## src/rtl/comparator_2bit_triple.sv

```systemverilog
// Registered 2-bit unsigned comparator with three independent implementations
// (gate primitives, behavioural expressions, truth table) and a disagreement flag.
module comparator_2bit_triple (
  input  logic       clk,
  input  logic       rst,
  input  logic       in_valid,
  input  logic [1:0] a,
  input  logic [1:0] b,
  output logic       out_valid,
  output logic       eq_gates,
  output logic       geq_gates,
  output logic       lt_gates,
  output logic       eq_expr,
  output logic       geq_expr,
  output logic       lt_expr,
  output logic       eq_tt,
  output logic       geq_tt,
  output logic       lt_tt,
  output logic       mismatch
);

  // Gate-level path: bitwise equality terms feed both eq and the lt decision.
  logic d1, d0, x1, x0;
  logic na1, na0;
  logic lt_hi, lt_lo;
  logic eq_g, lt_g, geq_g;

  xor g_d1   (d1, a[1], b[1]);
  xor g_d0   (d0, a[0], b[0]);
  not g_x1   (x1, d1);
  not g_x0   (x0, d0);
  and g_eq   (eq_g, x1, x0);
  not g_na1  (na1, a[1]);
  not g_na0  (na0, a[0]);
  and g_lthi (lt_hi, na1, b[1]);
  and g_ltlo (lt_lo, x1, na0, b[0]);
  or  g_lt   (lt_g, lt_hi, lt_lo);
  not g_geq  (geq_g, lt_g);

  logic [2:0] res_gates;
  assign res_gates = {eq_g, geq_g, lt_g};

  logic [2:0] res_expr;

  always_comb begin
    res_expr    = 3'b000;
    res_expr[2] = (a == b);
    res_expr[1] = (a >= b);
    res_expr[0] = (a < b);
  end

  // Truth table, packed as {eq, geq, lt}, indexed by {a, b}.
  logic [2:0] res_tt;

  always_comb begin
    res_tt = 3'b000;
    case ({a, b})
      4'b00_00: res_tt = 3'b110;
      4'b00_01: res_tt = 3'b001;
      4'b00_10: res_tt = 3'b001;
      4'b00_11: res_tt = 3'b001;
      4'b01_00: res_tt = 3'b010;
      4'b01_01: res_tt = 3'b110;
      4'b01_10: res_tt = 3'b001;
      4'b01_11: res_tt = 3'b001;
      4'b10_00: res_tt = 3'b010;
      4'b10_01: res_tt = 3'b010;
      4'b10_10: res_tt = 3'b110;
      4'b10_11: res_tt = 3'b001;
      4'b11_00: res_tt = 3'b010;
      4'b11_01: res_tt = 3'b010;
      4'b11_10: res_tt = 3'b010;
      4'b11_11: res_tt = 3'b110;
      default:  res_tt = 3'b000;
    endcase
  end

  logic mismatch_next;
  assign mismatch_next = (res_gates != res_expr) | (res_gates != res_tt) | (res_expr != res_tt);

  // Results and flag hold while idle; only out_valid tracks in_valid every cycle.
  always_ff @(posedge clk) begin
    if (rst) begin
      out_valid <= 1'b0;
      eq_gates  <= 1'b0;
      geq_gates <= 1'b0;
      lt_gates  <= 1'b0;
      eq_expr   <= 1'b0;
      geq_expr  <= 1'b0;
      lt_expr   <= 1'b0;
      eq_tt     <= 1'b0;
      geq_tt    <= 1'b0;
      lt_tt     <= 1'b0;
      mismatch  <= 1'b0;
    end else if (in_valid) begin
      out_valid <= 1'b1;
      {eq_gates, geq_gates, lt_gates} <= res_gates;
      {eq_expr, geq_expr, lt_expr}    <= res_expr;
      {eq_tt, geq_tt, lt_tt}          <= res_tt;
      mismatch  <= mismatch_next;
    end else begin
      out_valid <= 1'b0;
    end
  end

endmodule

```

## config.mk

```make
export PLATFORM = asap7
export DESIGN_NAME = comparator_2bit_triple
export DESIGN_NICKNAME = d
export VERILOG_FILES = /design/src/rtl/comparator_2bit_triple.sv
export SDC_FILE = /design/constraint.sdc
export NUM_CORES = 1
export LEC_CHECK = 0
export BUFFER_PORTS_ARGS = -buffer_cell BUFx2_ASAP7_75t_R
export CAP_MARGIN = 20
export CORE_AREA = 0.5 0.5 4.6 4.8
export CORNER = WC
export DETAILED_ROUTE_END_ITERATION = 8
export DIE_AREA = 0 0 5.1 5.3
export MAX_ROUTING_LAYER = M5
export SETUP_SLACK_MARGIN = 2.0
export SKIP_CTS_REPAIR_TIMING = 1
export SYNTH_ARGS = -nofsm -noshare
export SYNTH_HDL_FRONTEND = slang
export SYNTH_SLANG_ARGS = --single-unit
```

## constraint.sdc

```tcl
# times in ps, capacitances in fF
create_clock -name clk -period 190 [get_ports clk]
set_input_delay 38 -clock clk [delete_from_list [all_inputs] [get_ports clk]]
set_output_delay 38 -clock clk [all_outputs]
set_load 2 [all_outputs]
```

==> out/results.tsv <==
stage	metric	value	unit
synth	avgSynthCellArea	0.113	um^2
cts	cts_buffer_depth	2	
floorplanning	ios	18	
sta	slew_headroom	0.864	
floorplanning	die_h	5.30	um
floorplanning	initial_core_util	0.220	
worst_hold_path	hp-start	in_valid	
floorplanning	fp.coreArea	16.4	um^2
synth	synth_compound_area_frac	0.194	
sta	drv_slew	0	
cts	clk_pin_slew_worst_paths	15	ps
sta	timing.final.crit_share	1.17	
worst_setup_path	worstSetupStartpoint	eq_expr$_SDFFE_PP0P_	
placed_design	gp_congestion	0.489	
sta	skew	0	ps
floorplanning	dieArea	27.0	um^2
status	outcome	complete, but fails checks	
routing	first_pass_iters	1	
cells_and_area	area_growth	67.2	%
sta	setup_viol	10	
synth	synth_simple_gate_area_frac	0.0891	
power	vdd_drop_max	0.00189	V
cells_and_area	diodes	0	
routing	wl	50	um
power	p_leak	77.5	nW
global_routing	grt_use_total	0.0354	
synth	ys_seq_elements	4	
cts	cts_tree	built	
sta	rsz0062_at_grt	yes	
routing	wl_m2	17	um
worst_setup_path	crit_arrival	185	ps
worst_setup_path	path_class	reg2out	
cts	clock_tree.root_cell	BUFx2	
cells_and_area	layout_commonest_cell	BUFx2	
worst_setup_path	path_cells	INVx2 -> BUFx3	
routing	ant_nets	0	
synth	synth_comb_area_leader	buffers and inverters	
placed_design	hpwl	45.9	um
sta	hold_violations	0	
power	powerDensity	9890	mW/mm^2
synth	ys_seq_area_frac	0.324	
synth	netlist_area	3.60	um^2
floorplanning	rows	15	
routing	first_iter_violations	0	
placed_design	portBuffers	16	
floorplanning	die_x	5.10	um
worst_setup_path	reg2reg_depth	3	
global_routing	grt_max_degree	6	
routing	vias	283	
worst_setup_path	cp-end-kind	output port	
worst_setup_path	start_kind	register	
sta	timing.final.crit_period	223	ps
worst_setup_path	endpoint	eq_tt	
flow_run	max-cap-violations	0	
worst_setup_path	critical_path.max_stage_delay	83	ps
synth	synthesis.nets	39	
sta	fin_ws	-33.2	ps
routing	dr.max_layer_used	M5	
cells_and_area	design_area	6.02	um^2
cts	clock_latency	50	ps
global_routing	grt_pass1_vias	254	
cts	numCtsBuffers	3	
worst_hold_path	min_path_type	in2reg	
global_routing	overflow	0	
routing	post-route-drc-count	0	
worst_setup_path	required	152	ps
cells_and_area	nets	60	
worst_setup_path	cp_max_fo	3	
cts	clock-sinks	4	
synth	synth-xor-area-share	0.0891	
placed_design	place_ws	-20.6	ps
cells_and_area	final_cell_mix	15 x BUFx2, 13 x BUFx3, 4 x INVx2, 4 x DFFHQNx1, 3 x INVx1	
routing	avgRoutedWirePerCell	0.617	um
global_routing	grt_pass1_wl	81	um
status	violations	setup timing	
worst_setup_path	reg2reg_slack	0.08	ps
cells_and_area	drive_gt1_frac	0.725	
worst_setup_path	timing.rr.start	eq_expr$_SDFFE_PP0P_	
worst_setup_path	cp_slowest_cell	DFFHQNx1	
cts	cts_max_level	1	
synth	ys_types	15	
routing	route.m3.wl	20	um
placed_design	post_dp_cell_area	5.42	um^2
synth	synth-adder-area-share	0	
worst_setup_path	r2r_end	eq_expr$_SDFFE_PP0P_	
synth	ys_warn_count	1	
sta	fmax	4.48	GHz
routing	wl_m4	7	um
synth	postSynthCellCount	32	
sta	tightest_slew	43.4	ps
routing	vias_per_cell	3.49	
## metrics by stage
step	instances	TNS, ps	utilization	hold slack (ps)	power [mW]
CTS	78	-379	0.344	20.0	0.0577
floorplan	32	-0.507	-	56.2	0.0336
global route	81	-371	0.367	21.0	0.0619
detailed placement	75	-50.1	0.331	74.0	0.0381
finish	81	-295	0.367	20.5	0.0596
global placement	75	-47.5	0.331	74.4	0.0381
## routing by layer
layer  up-vias  global-route usage
M7           -                   -
M6           0                   -
M5           0              0.0349
M4           9              0.0106
M3          23              0.0416
M2         125              0.0502
M1         126                   -
## cells by family after synthesis
kind of cell	count (synthesis)
AO/OA/AOI/OAI	6
flip-flops	4
AND/OR/NAND/NOR	3
XOR/XNOR	2
other	1
buffers and inverters	16
## worst min path at each step
stage | cells after the start | to
after global placement | 2 | geq_gates$_SDFFE_PP0P_
final | 2 | geq_gates$_SDFFE_PP0P_
after global routing | 2 | geq_gates$_SDFFE_PP0P_
after detailed placement | 2 | geq_gates$_SDFFE_PP0P_
after CTS | 2 | geq_gates$_SDFFE_PP0P_
after floorplan | 2 | geq_gates$_SDFFE_PP0P_
## cells in the mapped netlist
cell type / count / share of area
BUFx2: 8 / 0.16
INVx1: 6 / 0.073
DFFHQNx1: 4 / 0.32
NOR2x1: 2 / 0.049
XNOR2x2: 2 / 0.089
AND2x4: 1 / 0.040
AO21x1: 1 / 0.024
AO22x2: 1 / 0.040
AO32x1: 1 / 0.032
AOI21x1: 1 / 0.032
BUFx6f: 1 / 0.040
INVx2: 1 / 0.016
OA211x2: 1 / 0.032
OAI21x1: 1 / 0.032
TIELOx1: 1 / 0.012
## flip-flops by register name (all words and copies together), names as in the netlist
signal and flops:
eq_expr 1, geq_gates 1, lt_gates 1, out_valid 1
## final cells by class
type                            count  area [um^2]
Inverter                            7        0.365
Timing Repair Buffer               25         2.01
Fill cell                          97         10.4
Tap cell                           30        0.875
Tie cell                            1       0.0437
Clock buffer                        3        0.219
Sequential cell                     4         1.17
Multi-Input combinational cell     11         1.34
## worst max-delay path: cells and delay by family (launching register included)
kind                   cells  cell delay [ps]
flip-flops                 1               83
buffers and inverters      2               52
## where the power goes
group	internal [mW]	switching [mW]
Sequential	0.0212	0.000622
Clock	0.0123	0.00736
Combinational	0.0104	0.00756
(Power assumes the default switching activity.)
